The PDK used here is IHP SG13G2 with a modified .lib file: the timing, capacitance and power values were changed, while the .lef, .gds and wire RC files are unchanged. All results below are for the modified .lib, and differ from what the original PDK gives.

[config.mk]
export PLATFORM = ihp-sg13g2
export DESIGN_NAME = iter_shifter
export DESIGN_NICKNAME = d
export VERILOG_FILES = /design/src/rtl/iter_shifter.sv
export SDC_FILE = /design/constraint.sdc
export NUM_CORES = 1
export LEC_CHECK = 0
export ABC_AREA = 1
export BUFFER_PORTS_ARGS = -buffer_cell sg13g2_buf_1
export CAP_MARGIN = 20
export CORE_ASPECT_RATIO = 1.4
export CORE_UTILIZATION = 35
export DETAILED_ROUTE_END_ITERATION = 7
export GPL_ROUTABILITY_DRIVEN = 0
export GPL_TIMING_DRIVEN = 0
export LIB_FILES = /design/modified/sg13g2_stdcell_typ_1p20V_25C.lib
export MAX_ROUTING_LAYER = Metal4
export PLACE_DENSITY = 0.62
export SYNTH_ARGS = -nofsm -noshare
export SYNTH_HDL_FRONTEND = slang
export SYNTH_SLANG_ARGS = --single-unit
export TNS_END_PERCENT = 5
[constraint.sdc]
create_clock -name clk -period 1.53 [get_ports clk]
set_clock_uncertainty 0.05 [all_clocks]
set_input_delay 0.153 -clock clk [delete_from_list [all_inputs] [get_ports clk]]
set_output_delay 0.153 -clock clk [all_outputs]
set_load 0.01 [all_outputs]
[src/rtl/iter_shifter.sv]
// iter_shifter: multi-cycle shift unit, one bit of shift per clock.
// A command (din, shamt, LR, AL) is taken over a valid/ready handshake while
// idle. The operand is then shifted one position per edge, and the result is
// offered on dout with out_valid until the consumer takes it.
//
// Optional build macro ITER_SHIFTER_ROTL_EN: when defined, LR=1/AL=1 rotates
// left instead of shifting left. Right shifts are the same in both builds.
//
// state   | meaning
// --------+-----------------------------------------------------------
// S_IDLE  | waiting for a command, in_ready=1
// S_SHIFT | shifting one bit per edge until count runs out
// S_DONE  | result on dout with out_valid=1, held until out_ready

module iter_shifter #(
    parameter int WIDTH = 8,
    parameter int SHW   = 3
) (
    input  logic             clk,
    input  logic             rst_n,
    input  logic             in_valid,
    output logic             in_ready,
    input  logic [WIDTH-1:0] din,
    input  logic [SHW-1:0]   shamt,
    input  logic             LR,
    input  logic             AL,
    output logic             out_valid,
    input  logic             out_ready,
    output logic [WIDTH-1:0] dout,
    output logic             busy
);

    typedef enum logic [1:0] {
        S_IDLE  = 2'd0,
        S_SHIFT = 2'd1,
        S_DONE  = 2'd2
    } state_t;

    state_t           state;
    logic [WIDTH-1:0] data;
    logic [SHW-1:0]   count;
    logic             lr_q;
    logic             al_q;
    logic [WIDTH-1:0] step_data;

    // Value of the data register after one more shift step
    always_comb begin
        step_data = data;
        if (lr_q) begin
`ifdef ITER_SHIFTER_ROTL_EN
            // Rotate-left recycles the outgoing MSB into the LSB
            step_data = {data[WIDTH-2:0], (al_q ? data[WIDTH-1] : 1'b0)};
`else
            step_data = {data[WIDTH-2:0], 1'b0};
`endif
        end else begin
            step_data = {(al_q ? data[WIDTH-1] : 1'b0), data[WIDTH-1:1]};
        end
    end

    // Control FSM, datapath registers and registered handshake outputs
    always_ff @(posedge clk) begin
        if (!rst_n) begin
            state     <= S_IDLE;
            data      <= '0;
            count     <= '0;
            lr_q      <= 1'b0;
            al_q      <= 1'b0;
            in_ready  <= 1'b1;
            out_valid <= 1'b0;
            busy      <= 1'b0;
        end else begin
            case (state)
                S_IDLE: begin
                    if (in_valid) begin
                        data     <= din;
                        lr_q     <= LR;
                        al_q     <= AL;
                        count    <= shamt;
                        in_ready <= 1'b0;
                        busy     <= 1'b1;
                        if (shamt == '0) begin
                            state     <= S_DONE;
                            out_valid <= 1'b1;
                        end else begin
                            state <= S_SHIFT;
                        end
                    end
                end
                S_SHIFT: begin
                    data  <= step_data;
                    count <= count - SHW'(1);
                    if (count == SHW'(1)) begin
                        state     <= S_DONE;
                        out_valid <= 1'b1;
                    end
                end
                S_DONE: begin
                    if (out_ready) begin
                        state     <= S_IDLE;
                        out_valid <= 1'b0;
                        busy      <= 1'b0;
                        in_ready  <= 1'b1;
                    end
                end
                default: begin
                    state     <= S_IDLE;
                    out_valid <= 1'b0;
                    busy      <= 1'b0;
                    in_ready  <= 1'b1;
                end
            endcase
        end
    end

    // dout always shows the data register; only meaningful with out_valid
    assign dout = data;

endmodule

[ihp-sg13g2_excerpts/config.mk]
# From ihp-sg13g2/config.mk (excerpt)
# The design's config.mk overrides what is set with ?=.
export DONT_USE_CELLS += \
sg13g2_lgcp_1 \
sg13g2_sighold \
sg13g2_slgcp_1 \
sg13g2_dfrbp_2
export MIN_ROUTING_LAYER    ?= Metal2
export MAX_ROUTING_LAYER    ?= Metal5
[ihp-sg13g2_excerpts/tech.lef]
# From ihp-sg13g2/lef/sg13g2_tech.lef (excerpt)
LAYER Metal1
  TYPE ROUTING ;
  DIRECTION HORIZONTAL ;
  PITCH 0.42 ;
  WIDTH 0.16 ;
END Metal1
LAYER Metal2
  TYPE ROUTING ;
  DIRECTION VERTICAL ;
  PITCH 0.48 ;
  WIDTH 0.20 ;
END Metal2
LAYER Metal3
  TYPE ROUTING ;
  DIRECTION HORIZONTAL ;
  PITCH 0.42 ;
  WIDTH 0.20 ;
END Metal3
LAYER Metal4
  TYPE ROUTING ;
  DIRECTION VERTICAL ;
  PITCH 0.48 ;
  WIDTH 0.20 ;
END Metal4
LAYER Metal5
  TYPE ROUTING ;
  DIRECTION HORIZONTAL ;
  PITCH 0.42 ;
  WIDTH 0.20 ;
END Metal5
# From ihp-sg13g2/lef/sg13g2_stdcell.lef (excerpt)
SITE CoreSite
  CLASS CORE ;
  SIZE 0.48 BY 3.78 ;
END CoreSite
[ihp-sg13g2_excerpts/setRC.tcl]
# From ihp-sg13g2/setRC.tcl (excerpt)
# Resistance in kohm and capacitance in pF, per um of wire. Final timing uses extracted values instead.
set_layer_rc -layer Metal2 -resistance 2.53519E-03 -capacitance 1.69121E-04
set_layer_rc -layer Metal3 -resistance 1.54329E-03 -capacitance 1.82832E-04
set_layer_rc -layer Metal4 -resistance 6.31424E-04 -capacitance 1.66454E-04
set_layer_rc -layer Metal5 -resistance 6.84051E-04 -capacitance 8.57431E-05
set_wire_rc -signal -resistance 2.07259E-03 -capacitance 1.73072E-04
set_wire_rc -clock -resistance 2.48603E-03 -capacitance 1.44812E-04
[ihp-sg13g2_excerpts/modified/cells.lib]
/* modified .lib: these are not the original PDK's values */
/* Excerpt of the modified library that the flow read. It holds, for a selection of cell families,
   the type with the most instances after synthesis of run 1. It also covers part of the worst setup
   path after synthesis of run 1. Delay tables are given for some arcs of that path, cut to the rows
   and columns near its slews and loads. Further tables are examples, with their first few index
   points only. Other cells, attributes and tables are omitted. */
/* /design/modified/sg13g2_stdcell_typ_1p20V_25C.lib (modified) */
library (sg13g2_stdcell_typ_1p20V_25C) {
  delay_model : table_lookup;
  capacitive_load_unit (1,pf);
  leakage_power_unit : "1pW";
  time_unit : "1ns";
  voltage_unit : "1V";
  nom_voltage : 1.2;
  power_lut_template (POWER_7x7ds1) {
    variable_1 : input_transition_time;
    variable_2 : total_output_net_capacitance;
  }
  lu_table_template (TIMING_DELAY_7x7ds1) {
    variable_1 : input_net_transition;
    variable_2 : total_output_net_capacitance;
  }
  power_lut_template (passive_POWER_7x1ds1) {
    variable_1 : input_transition_time;
  }
  cell (sg13g2_buf_8) {
    area : 23.5872;
    cell_leakage_power : 1468.5;
    pin (X) {
      direction : "output";
      function : "A";
      timing () {
        related_pin : "A";
        timing_sense : positive_unate;
        timing_type : combinational;
        cell_rise (TIMING_DELAY_7x7ds1) {
          index_1 ("0.0186, 0.0966, 0.174");
          index_2 ("0.001, 0.1872");
          values ( \
            "0.0458137, 0.105543", \
            "0.0768164, 0.13751", \
            "0.0969863, 0.15929" \
          );
        }
      }
    }
    pin (A) {
      direction : "input";
      capacitance : 0.00856578;
    }
  }
  cell (sg13g2_dfrbpq_1) {
    area : 48.9888;
    cell_leakage_power : 1051.66;
    pin (Q) {
      direction : "output";
      function : "IQ";
      timing () {
        related_pin : "CLK";
        timing_sense : non_unate;
        timing_type : rising_edge;
        cell_fall (TIMING_DELAY_7x7ds1) {
          index_1 ("0.0186, 0.0966");
          index_2 ("0.0234, 0.039");
          values ( \
            "0.133836, 0.155988", \
            "0.157986, 0.180226" \
          );
        }
      }
    }
    pin (CLK) {
      direction : "input";
      capacitance : 0.00423761;
      internal_power () {
        rise_power (passive_POWER_7x1ds1) {
          index_1 ("0.0186, 0.0966, 0.174");
          values ( \
            "0.0082851, 0.00799537, 0.00801517" \
          );
        }
      }
    }
    pin (D) {
      direction : "input";
      capacitance : 0.00217202;
    }
    pin (RESET_B) {
      direction : "input";
      capacitance : 0.00778259;
    }
    ff (IQ,IQN) {
      clear : "RESET_B'";
      clocked_on : "CLK";
      next_state : "D";
    }
  }
  cell (sg13g2_inv_1) {
    area : 5.4432;
    cell_leakage_power : 124.116;
    pin (Y) {
      direction : "output";
      function : "!(A)";
      timing () {
        related_pin : "A";
        timing_sense : negative_unate;
        timing_type : combinational;
        cell_fall (TIMING_DELAY_7x7ds1) {
          index_1 ("0.0186, 0.0966");
          index_2 ("0.001, 0.0234, 0.039");
          values ( \
            "0.0133221, 0.0483393, 0.0714274", \
            "0.0265884, 0.0789595, 0.104173" \
          );
        }
      }
      internal_power () {
        related_pin : "A";
        rise_power (POWER_7x7ds1) {
          index_1 ("0.0186, 0.0966");
          index_2 ("0.001, 0.0234, 0.039");
          values ( \
            "0.00126025, 0.0016206, 0.00161564", \
            "0.00125987, 0.00142001, 0.00148363" \
          );
        }
      }
    }
    pin (A) {
      direction : "input";
      capacitance : 0.00358431;
    }
  }
  cell (sg13g2_inv_8) {
    area : 18.144;
    pin (Y) {
      direction : "output";
      function : "!(A)";
      timing () {
        related_pin : "A";
        timing_sense : negative_unate;
        timing_type : combinational;
        cell_rise (TIMING_DELAY_7x7ds1) {
          index_1 ("0.0186, 0.0966");
          index_2 ("0.001, 0.1872");
          values ( \
            "0.0109422, 0.0567007", \
            "0.0201332, 0.0851" \
          );
        }
      }
    }
    pin (A) {
      direction : "input";
      capacitance : 0.0280634;
    }
  }
  cell (sg13g2_nand2_1) {
    area : 7.2576;
    cell_leakage_power : 112.119;
    pin (Y) {
      direction : "output";
      function : "!(A*B)";
      internal_power () {
        related_pin : "B";
        rise_power (POWER_7x7ds1) {
          index_1 ("0.0186, 0.0966, 0.174");
          index_2 ("0.001, 0.0234, 0.039");
          values ( \
            "0.00141943, 0.00152679, 0.00150883", \
            "0.00130842, 0.00142773, 0.00143152", \
            "0.00139308, 0.00138286, 0.00140986" \
          );
        }
      }
    }
    pin (A) {
      direction : "input";
      capacitance : 0.00389601;
    }
    pin (B) {
      direction : "input";
      capacitance : 0.00402046;
    }
  }
  cell (sg13g2_nand2_2) {
    area : 10.8864;
    pin (Y) {
      direction : "output";
      function : "!(A*B)";
      timing () {
        related_pin : "A";
        timing_sense : negative_unate;
        timing_type : combinational;
        cell_rise (TIMING_DELAY_7x7ds1) {
          index_1 ("0.0186, 0.0966");
          index_2 ("0.001, 0.0468, 0.078");
          values ( \
            "0.0110402, 0.0468143, 0.0702356", \
            "0.0210448, 0.0698501, 0.0940842" \
          );
        }
      }
    }
    pin (A) {
      direction : "input";
      capacitance : 0.00754869;
    }
    pin (B) {
      direction : "input";
      capacitance : 0.00771273;
    }
  }
  cell (sg13g2_o21ai_1) {
    area : 9.072;
    cell_leakage_power : 179.829;
    pin (Y) {
      direction : "output";
      function : "!((A1+A2)*B1)";
      timing () {
        related_pin : "A1";
        timing_sense : negative_unate;
        timing_type : combinational;
        cell_rise (TIMING_DELAY_7x7ds1) {
          index_1 ("0.0186, 0.0966");
          index_2 ("0.001, 0.0234, 0.039");
          values ( \
            "0.0487943, 0.163248, 0.241618", \
            "0.0696043, 0.186903, 0.265481" \
          );
        }
      }
    }
    pin (A1) {
      direction : "input";
      capacitance : 0.00364127;
    }
    pin (A2) {
      direction : "input";
      capacitance : 0.00360785;
    }
    pin (B1) {
      direction : "input";
      capacitance : 0.0034664;
    }
  }
  cell (sg13g2_tiehi) {
    area : 7.2576;
    cell_leakage_power : 146.907;
    pin (L_HI) {
      direction : "output";
      function : "1";
    }
  }
}
Results with the modified .lib:
# Word level (Yosys, flattened, before mapping)
# Index checks and enable logic that the tools add are counted.
[classes]
magnitude_cmp = 0
mux = 21
addsub = 1
shift = 0
n_reduce_logical = 9
n_bitwise = 1
n_mul = 0
eq_ne = 8
n_div = 0
[op_table]
columns = ["cell", "count"]
rows = [
  ["8-bit 2-to-1 mux", 2],
  ["8-bit one-hot mux with 2 select lines", 1],
  ["1-bit one-hot mux with 3 select lines", 3],
  ["3-bit AND reduction", 3],
  ["1-bit 2-to-1 mux", 8],
  ["2-bit 2-to-1 mux", 4],
  ["2-bit != test (second input constant)", 4],
  ["2-bit one-hot mux with 3 select lines", 1],
  ["3-bit one-hot mux with 2 select lines", 1],
  ["2-bit AND reduction", 2],
  ["4-bit AND reduction", 1],
  ["3-bit by 1-bit equality test with 1-bit output (second input constant)", 1],
  ["3-bit zero test", 1],
  ["3-bit 2-to-1 mux", 1],
  ["3-bit != test (second input constant)", 1],
  ["3-bit by 1-bit subtractor with 3-bit output (second input constant)", 1],
  ["2-bit by 1-bit equality test with 1-bit output (second input constant)", 1],
  ["2-bit equality test (second input constant)", 1],
  ["2-bit zero test", 1],
  ["2-bit nonzero test", 1],
  ["1-bit inverter", 1],
]
[totals]
word_cells = 49
rom_bits = 0
register_bits = 18
latch_bits = 0
ramBits = 0
out_inout_bits = 11
n_memories = 0
in_bits = 17

# Longest topological paths before layout
# Gate-level depths: netlist of run 1.
[depth]
depth_word = 4
depth_mapped = 9
depth_no_buf = 9

# Least setup slack after synthesis of run 1
# No wires, ideal clock.
[synth_path]
path_type = "register to register"
from = "reg state[1]"
to = "reg data[1] (netlist: dout[1])"
setup_ns = 0.073
t_arrival_ns = 0.454
stages_incl_launch_ff = 9
synth_period_minus_slack_ns = 0.577
slack_ns = 0.953
required_ns = 1.407
path_buffers = 2
path_cell_list = "dfrbpq_1 -> inv_8 -> nand3_1 -> buf_8 -> nand2_2 -> buf_8 -> nand3_1 -> nand3_1 -> inv_1"
[synth_via]
elab_chain_cells = 3
word_cells_on_any_way = 6
classes_between = "eq/ne (2); mux (1); reduce/logical (3)"
[synth_lines]
columns = ["item", "line", "source"]
rows = [
  ["start, declared", "39", "state_t state;"],
  ["start signal, assigned", "64", "state <= S_IDLE;"],
  ["start signal, assigned", "83", "state <= S_DONE;"],
  ["start signal, assigned", "86", "state <= S_SHIFT;"],
  ["2-bit by 1-bit equality test with 1-bit output or 2-bit zero test (tied branches)", "73", "case (state)"],
  ["2-bit nonzero test (no line) or 2-bit != test (tied branches)", "n/a", ""],
  ["2-bit AND reduction (no line)", "n/a", ""],
  ["end signal, assigned", "76", "data <= din;"],
  ["end signal, assigned", "91", "data <= step_data;"],
  ["end, declared", "40", "logic [WIDTH-1:0] data;"],
]
# Parallel ways exist; a longest one is shown, timed or not.
# A chain may end at the register's enable or synchronous reset.

# Final worst setup path of run 1
[layout_path]
from = "reg state[1]"
to = "reg data[3] (netlist: dout[3])"
# Same word-level chain as after synthesis.

# The excerpt's cells in the synthesized netlist of run 1
[synth_cell_usage]
columns = ["cell_type", "count", "total_area_um2"]
rows = [
  ["nand2_1", 55, 399.2],
  ["inv_1", 40, 217.7],
  ["dfrbpq_1", 18, 881.8],
  ["o21ai_1", 9, 81.6],
  ["buf_8", 5, 117.9],
  ["nand2_2", 2, 21.8],
  ["inv_8", 1, 18.1],
  ["tiehi", 1, 7.3],
  ["types not in the excerpt (7)", 41, 388.3],
  ["total", 172, 2133.7],
]

# Worst setup path after synthesis of run 1, arc by arc
# No wires, ideal clock.
[synth_launch]
path_type = "register to register"
launch_clk_at_ns = 0.0000
[synth_arcs]
columns = ["cell_type", "arc", "edges", "input_slew_ns", "load_cap_pF", "arc_delay_ns"]
rows = [
  ["dfrbpq_1", "CLK->Q", "rise->fall", 0.0000, 0.0314, 0.1395],
  ["inv_8", "A->Y", "fall->rise", 0.0656, 0.0324, 0.0262],
  ["nand3_1", "B->Y", "rise->fall", 0.0215, 0.0084, 0.0536],
  ["buf_8", "A->X", "fall->fall", 0.0508, 0.0332, 0.0736],
  ["nand2_2", "A->Y", "fall->rise", 0.0237, 0.0159, 0.0236],
  ["buf_8", "A->X", "rise->rise", 0.0277, 0.0417, 0.0625],
  ["nand3_1", "B->Y", "rise->fall", 0.0282, 0.0038, 0.0398],
  ["nand3_1", "A->Y", "fall->rise", 0.0309, 0.0036, 0.0201],
  ["inv_1", "A->Y", "rise->fall", 0.0189, 0.0022, 0.0152],
]
[synth_path_end]
t_arrival_ns = 0.4542
required_ns = 1.4071
slack_ns = 0.9529

Results with the modified .lib:
==> reports/results.ini, run 1 <==
[synthesis]
ys_seq_elements=18
synth_area_per_cell_um2=12.41
post-synth-top-area-cell=dfrbpq_1
synth_warnings=1
netlist_instances=172
ys_seq_area_frac=0.4133
yosys-top-cells-area=dfrbpq_1, nand2_1, nand3_1, inv_1, buf_8
synth_flop_cell=dfrbpq_1
synthTopCellsByCount=nand2_1, inv_1, nand3_1
synth_top_area_share=0.4133
ys_types=15
netlist_area_um2=2134
yosysMostFrequentCell=nand2_1

[final_layout]
finalNonFillerCells=228
syn_to_final_growth_pct=21.43
final_nets=245
drive_gt1_frac=0.08772
n_antenna_cell=0

[detailed_routing]
drt_wl_total_mm=3.873
first_pass_iters=4
antenna_left=0
routed-via-count=1070
vias_per_cell=4.693
first_iter_violations=77
wl_per_cell_um=16.99
drcViolationCount=0

[timing]
setup_ws_ps=735.2
hold_violations=0
fin_crit_ps=794.8
hold_ws_ps=111.5
slew-limit-headroom=0.9221
slew_viol_final=0
rsz0062_at_grt=no
setup_viol_count_final=0
worst_pin_slew_ps=195.2
drv_fanout=0
tns_ps=0
fmax_mhz=1258
finalCritPeriodShare=0.5195

[critical_path]
crit_arrival_ps=830
end_kind=flop
worst-endpoint-required_ps=1570
rrSetupSlack_ps=740
cp-start-kind=flop
critPathMaxFanout=8
crit_type=reg2reg

[die]
rows=24
io_pins=28
die_area_um2=12860
core_region_area_um2=5922
dieHeight_um=127.4
fp.dieW_um=101.0
start_util=0.3603
taps=0

[grt]
grt_pass1_wl_mm=6.249
grt_pass1_vias=1101
antenna_found_initial=0
overflow=0
grt_use_total=0.06335
grt_max_degree=9

[pwr]
cellInternalPower_mw=1.106
power_frac_seq=0.390
p_clk_frac=0.158
swShare=0.4114
combPwrFrac=0.453
power.leakage_nw=514.4
worst_ir_drop_vdd_uv=10800
power.density_nw_per_um2=725.2
switchingPower_mw=0.7730

[placement]
dp_cells=221
place_ws_ps=700.0
hpwl_mm=3.115
io_buffers=27

[clock_tree]
cts_setup_buffers=0
hold_buffers=0
clk_pin_slew_ps=40
clock_latency_ps=150
ctsResizeCount=0
cts_buffers=5
htreeDepth=2
cts.sinks=18
cts_tree=done
root_buffer=buf_4
cts_buffer_depth=2

[flow_run]
cap_viol_max_count=0

[status]
status=complete, no violations

[hold_path]
hold_path_class=in2reg

metal layers:
metal | vias up | routed length [µm] | track usage
Metal1 | 624 | - | -
Metal5 | - | 0 | -
Metal3 | 22 | 1635 | 0.06700
Metal4 | 0 | 83 | 0
Metal2 | 424 | 2153 | 0.1215
power groups by stage:
stage          logic (mW)  clock network (mW)  registers [mW]
2_1_floorplan       0.630                   0           0.753
3_3_place_gp        0.838                   0           0.735
3_5_place_dp        0.858                   0           0.741
4_1_cts             0.863               0.309           0.736
5_1_grt             0.969               0.329           0.747
6_report            0.850               0.297           0.732
final timing paths:
| kind | start | end | cells past startpoint |
|---|---|---|---|
| setup / recovery | state[1]$_SDFFE_PN0P_ | dout[3]$_SDFFE_PN0P_ | 9 |
| hold / removal | din[2] | dout[2]$_SDFFE_PN0P_ | 5 |
| setup reg to reg | state[1]$_SDFFE_PN0P_ | dout[3]$_SDFFE_PN0P_ | 9 |
| hold reg to reg | in_ready$_SDFFE_PN1P_ | in_ready$_SDFFE_PN1P_ | 2 |
kinds of logic after synthesis:
kind of cell    share of synthesized area
compound gates                    0.03827
buf+inv                            0.1879
flops                              0.4133
other cells                      0.003401
simple gates                       0.3571
critical path, stage by stage (launching register included):
cell,delay [ps]
dfrbpq_1,160
inv_8,30
nand3_1,60
buf_8,80
nand2_2,20
buf_8,50
buf_1,150
nand3_1,80
nand3_1,20
inv_1,20
layout by cell type (no fill, tap or decap), drive strengths merged:
| cell | instances |
|---|---|
| nand4 | 2 |
| nand3b | 3 |
| nand2 | 57 |
| inv | 45 |
| nand2b | 2 |
| buf | 45 |
| o21ai | 9 |
| dfrbpq | 18 |
| nand3 | 29 |
| tiehi | 18 |
sequential cells by signal (all words and copies together), names as in the netlist:
name and cells:
dout 8, count 3, state 2, al_q 1
busy 1, in_ready 1, lr_q 1, out_valid 1
cell type report:
cell class / count / area (µm²)
inverter: 45 / 268.5
timing repair buffer: 32 / 232.2
clock buffer: 7 / 101.6
multi-input combinational: 102 / 843.7
buffer: 6 / 132.5
sequential: 18 / 881.8
tie: 18 / 130.6
fill: 408 / 3331
through the flow:
step / power [mW] / area, µm² / util
3_3_place_gp: 1.573 / 2453 / 0.4142
6_report: 1.879 / 2591 / 0.4375
3_5_place_dp: 1.599 / 2489 / 0.4203
2_1_floorplan: 1.383 / 2257 / -
5_1_grt: 2.045 / 2591 / 0.4375
4_1_cts: 1.908 / 2591 / 0.4375
(Power assumes the default switching activity.)
==> inputs of run 2 (changes only) <==
- clock period: 1.53 -> 0.8 ns (I/O delays scaled with it)
Results with the modified .lib:
==> reports/results.ini, run 2 (same netlist as run 1, synthesis figures left out) <==
[status]
status=complete, no violations  ; unchanged

[final_layout]
finish.utilization=0.4381  ; was 0.4375
final_common_cell=nand2_1  ; unchanged
design_area_um2=2595  ; was 2591 µm²
drive_gt1_frac=0.09649  ; was 0.08772
largest_register_ffs=8  ; unchanged
n_antenna_cell=0  ; unchanged
syn_to_final_growth_pct=21.60  ; was 21.43%
final_nets=245  ; unchanged
finalNonFillerCells=228  ; unchanged
layout_common_cells=nand2_1, inv_1, buf_1, nand3_1  ; unchanged

[die]
start_util=0.3603  ; unchanged
dieHeight_um=127.4  ; unchanged
io_pins=28  ; unchanged
rows=24  ; unchanged
die_area_um2=12860  ; unchanged
taps=0  ; unchanged
core_region_area_um2=5922  ; unchanged
fp.dieW_um=101.0  ; unchanged

[critical_path]
end_kind=flop  ; unchanged
worst-endpoint-required_ps=840  ; was 1570 ps
crit_arrival_ps=800  ; was 830 ps
critPathMaxFanout=8  ; unchanged
cp-start-kind=flop  ; unchanged
crit_type=reg2reg  ; unchanged

[timing]
fmax_mhz=1304  ; was 1258 MHz
rsz0062_at_grt=no  ; unchanged
finalCritPeriodShare=0.9584  ; was 0.5195
worst_pin_slew_ps=185.2  ; was 195.2 ps
tns_ps=0  ; unchanged
hold_violations=0  ; unchanged
hold_ws_ps=38.18  ; was 111.5 ps
slew-limit-headroom=0.9261  ; was 0.9221
drv_fanout=0  ; unchanged
setup_viol_count_final=0  ; unchanged
slew_viol_final=0  ; unchanged
fin_crit_ps=766.7  ; was 794.8 ps

[detailed_routing]
vias_per_cell=4.697  ; was 4.693
first_iter_violations=80  ; was 77
antenna_left=0  ; unchanged
drt_wl_total_mm=3.856  ; was 3.873 mm
dr_wl_metal4_um=48  ; was 83 µm
drcViolationCount=0  ; unchanged
dr_wl_metal3_mm=1.639  ; was 1.635 mm
wl_per_cell_um=16.91  ; was 16.99 µm
routed-via-count=1071  ; was 1070
first_pass_iters=4  ; unchanged
highest_layer=Metal4  ; unchanged
wl_metal2_mm=2.167  ; was 2.153 mm

[grt]
antenna_found_initial=0  ; unchanged
grt_pass1_wl_mm=6.264  ; was 6.249 mm
overflow=0  ; unchanged
grt_pass1_vias=1103  ; was 1101
grt_use_total=0.06346  ; was 0.06335
grt_max_degree=9  ; unchanged

[clock_tree]
cts_buffers=5  ; unchanged
cts.sinks=18  ; unchanged
cts_buffer_depth=2  ; unchanged
clk_pin_slew_ps=40  ; about the same
cts_tree=done  ; unchanged
root_buffer=buf_4  ; unchanged
htreeDepth=2  ; unchanged
clock_latency_ps=150  ; about the same
cts_setup_buffers=0  ; unchanged

[placement]
hpwl_mm=3.115  ; unchanged
dp_cells=221  ; unchanged
dpl_cell_area_um2=2489  ; unchanged
io_buffers=27  ; unchanged

[pwr]
worst_ir_drop_vdd_uv=20060  ; was 10800 µV
power.density_nw_per_um2=1390  ; was 725.2 nW/µm²
power.leakage_nw=513.7  ; was 514.4 nW

[flow_run]
cap_viol_max_count=0  ; unchanged

[hold_path]
hold_path_class=in2reg  ; unchanged

run 2: cell count changes in the layout (fill, tap and decap cells not counted):
cell,before,now
buf_1,32,30
buf_2,0,2
run 2: layout make-up:
type                            count  area [µm²]
Fill cell                         408        3328
Buffer                              6       132.5
Clock buffer                        7       101.6
Multi-Input combinational cell    102       843.7
Timing Repair Buffer               32       235.9
Tie cell                           18       130.6
Inverter                           45       268.5
Sequential cell                    18       881.8
run 2: layer usage:
metal	GRT usage	vias to the layer above
Metal5	-	-
Metal4	0	0
Metal3	0.06700	13
Metal2	0.1218	434
Metal1	-	624
run 2: where the power goes:
group | switching [mW] | internal (mW)
clock | 0.265 | 0.301
combinational | 1.08 | 0.559
sequential | 0.136 | 1.26
run 2: worst paths after layout:
check / endpoint / cells past startpoint / slack [ps] / from
worst max-delay path: count[2]$_SDFFE_PN0P_ / 10 / 30 / state[1]$_SDFFE_PN0P_
worst min-delay path: dout[2]$_SDFFE_PN0P_ / 5 / 40 / din[2]
worst max register to register: count[2]$_SDFFE_PN0P_ / 10 / 30 / state[1]$_SDFFE_PN0P_
worst min register to register: in_ready$_SDFFE_PN1P_ / 2 / 130 / in_ready$_SDFFE_PN1P_
run 2: metrics by stage:
stage | setup slack [ps] | power [mW]
5_1_grt | 0.7147 | 3.923
3_5_place_dp | 10.14 | 3.058
6_report | 33.25 | 3.606
3_3_place_gp | 183.4 | 3.009
4_1_cts | 33.18 | 3.656
2_1_floorplan | 222.9 | 2.645
run 2: worst max-delay path, stage by stage, from the launching register on:
cell,delay [ps]
dfrbpq_1,160
inv_8,30
nand2_2,50
inv_4,30
buf_8,50
buf_1,150
nand4_1,80
nand2_1,30
nand2_1,20
nand2_1,20
inv_1,20
run 2: what timing repair did:
action / in CTS / in global routing
cloned: 0 / 0
endpoints found under the hold margin: 0 / 0
hold buffers: 0 / 0
resized for setup: 1 / 1
endpoints found under the setup margin: 1 / 4
==> inputs of run 3 (changes only) <==
- PLACE_DENSITY: 0.62 -> unset
- clock period: 0.8 -> 0.9 ns (I/O delays scaled with it)
Results with the modified .lib:
==> reports/results.ini, run 3 (same netlist as run 1, synthesis figures left out) <==
[grt]
grt_use_total=0.06507  ; was 0.06346
overflow=0  ; unchanged
grt_pass1_wl_mm=6.451  ; was 6.264 mm
grt_pass1_vias=1151  ; was 1103
grt_max_degree=9  ; unchanged
antenna_found_initial=0  ; unchanged

[critical_path]
r2r_end=dout[2]$_SDFFE_PN0P_  ; was count[2]$_SDFFE_PN0P_
critPathMaxFanout=8  ; unchanged
crit_type=reg2reg  ; unchanged
end_kind=flop  ; unchanged
cp-start-kind=flop  ; unchanged
rrSetupSlack_ps=120  ; was 30 ps
r2r_cells=9  ; was 10
crit_arrival_ps=820  ; was 800 ps
worst-endpoint-required_ps=940  ; was 840 ps
r2r-start=state[1]$_SDFFE_PN0P_  ; unchanged

[final_layout]
design_area_um2=2591  ; was 2595 µm²
finalNonFillerCells=228  ; unchanged
syn_to_final_growth_pct=21.43  ; was 21.60%
multi_input_area_um2=843.7  ; unchanged
fill_cells=395  ; was 408
n_antenna_cell=0  ; unchanged
final_common_cell=nand2_1  ; unchanged
drive_gt1_frac=0.08772  ; was 0.09649
final_nets=245  ; unchanged
largest_register_ffs=8  ; unchanged
layout_common_cells=nand2_1, inv_1, buf_1, nand3_1  ; unchanged
regArea_um2=881.8  ; unchanged

[pwr]
swShare=0.4150  ; was 0.4108
combPwrFrac=0.453  ; was 0.455
power_mw=3.214  ; was 3.606 mW
power.density_nw_per_um2=1240  ; was 1390 nW/µm²
power.leakage_nw=522.4  ; was 513.7 nW
switchingPower_mw=1.334  ; was 1.482 mW
cellInternalPower_mw=1.880  ; was 2.124 mW
power_frac_seq=0.385  ; was 0.388
p_clk_frac=0.162  ; was 0.157
worst_ir_drop_vdd_uv=11260  ; was 20060 µV

[clock_tree]
ctsResizeCount=0  ; was 1
cts_buffer_depth=2  ; unchanged
clock_latency_ps=160  ; was 150 ps
cts_buffers=5  ; unchanged
htreeDepth=2  ; unchanged
cts_setup_buffers=0  ; unchanged
cts_tree=done  ; unchanged
clk_pin_slew_ps=40  ; about the same
cts.sinks=18  ; unchanged
root_buffer=buf_4  ; unchanged
hold_buffers=0  ; unchanged

[flow_run]
cap_viol_max_count=0  ; unchanged

[timing]
tns_ps=0  ; unchanged
slew_viol_final=0  ; unchanged
fin_crit_ps=784.8  ; was 766.7 ps
hold_violations=0  ; unchanged
finalCritPeriodShare=0.8721  ; was 0.9584
rsz0062_at_grt=no  ; unchanged
slew-limit-headroom=0.9236  ; was 0.9261
hold_ws_ps=47.67  ; was 38.18 ps
worst_pin_slew_ps=191.7  ; was 185.2 ps
fmax_mhz=1274  ; was 1304 MHz
drv_fanout=0  ; unchanged
setup_viol_count_final=0  ; unchanged

[die]
rows=24  ; unchanged
taps=0  ; unchanged
io_pins=28  ; unchanged
core_region_area_um2=5922  ; unchanged
start_util=0.3603  ; unchanged
dieHeight_um=127.4  ; unchanged
die_area_um2=12860  ; unchanged
fp.dieW_um=101.0  ; unchanged

[placement]
io_buffers=27  ; unchanged
dpl_cell_area_um2=2489  ; unchanged
hpwl_mm=3.085  ; was 3.115 mm
dp_cells=221  ; unchanged

[detailed_routing]
vias_per_cell=4.781  ; was 4.697
first_iter_violations=52  ; was 80
drcViolationCount=0  ; unchanged
first_pass_iters=4  ; unchanged
drt_wl_total_mm=3.832  ; was 3.856 mm
routed-via-count=1090  ; was 1071
wl_per_cell_um=16.81  ; was 16.91 µm
antenna_left=0  ; unchanged

[hold_path]
whs_path_depth=5  ; unchanged
min_from=din[4]  ; was din[2]
hold_path_end=dout[4]$_SDFFE_PN0P_  ; was dout[2]$_SDFFE_PN0P_
hold_path_class=in2reg  ; unchanged

[status]
status=complete, no violations  ; unchanged

## run 3: cell types whose count changed in the layout (fill, tap and decap cells not counted)
cell,delta
buf_1,+2
buf_2,-2
## run 3: worst max path at each step
stage	cells after the start	endpoint	slack [ps]	from
after detailed placement	9	dout[2]$_SDFFE_PN0P_	130	state[1]$_SDFFE_PN0P_
after global placement	8	dout[2]$_SDFFE_PN0P_	290	state[1]$_SDFFE_PN0P_
after CTS	9	dout[2]$_SDFFE_PN0P_	120	state[1]$_SDFFE_PN0P_
after global routing	10	state[1]$_SDFFE_PN0P_	40	state[0]$_SDFFE_PN0P_
final	9	dout[2]$_SDFFE_PN0P_	120	state[1]$_SDFFE_PN0P_
after floorplan	8	dout[1]$_SDFFE_PN0P_	320	state[1]$_SDFFE_PN0P_
## run 3: routing by layer
metal	track usage	routed length, µm	vias up	share of wire
Metal5	-	0	-	0
Metal1	-	-	632	-
Metal2	0.1250	2202	443	0.57
Metal3	0.06864	1555	15	0.41
Metal4	0	74	0	0.019
## run 3: layout make-up
type,instances,share of cell area
tie,18,0.05042
clock buffer,7,0.03922
buffer,6,0.05112
sequential,18,0.3403
timing repair buffer,32,0.08964
multi-input combinational,102,0.3256
inverter,45,0.1036
## run 3: worst max-delay path, cell delays in order (launching register included)
cell	delay [ps]
dfrbpq_1	150
inv_8	30
nand3_1	60
buf_8	80
nand2_2	20
buf_8	50
buf_1	150
nand3_1	70
nand3_1	30
inv_1	20
## run 3: stage by stage
step	setup slack [ps]	utilization
final	115.2	0.4375
after global placement	290.0	0.4142
after floorplan	322.9	-
after CTS	119.9	0.4375
after global routing	44.85	0.4375
after detailed placement	126.7	0.4203
## run 3: power groups by stage
stage,Clock [mW],Combinational (mW),Sequential [mW]
after floorplan,0,1.07,1.28
after global placement,0,1.42,1.25
after detailed placement,0,1.46,1.25
after CTS,0.539,1.47,1.24
after global routing,0.565,1.65,1.27
final,0.520,1.46,1.24
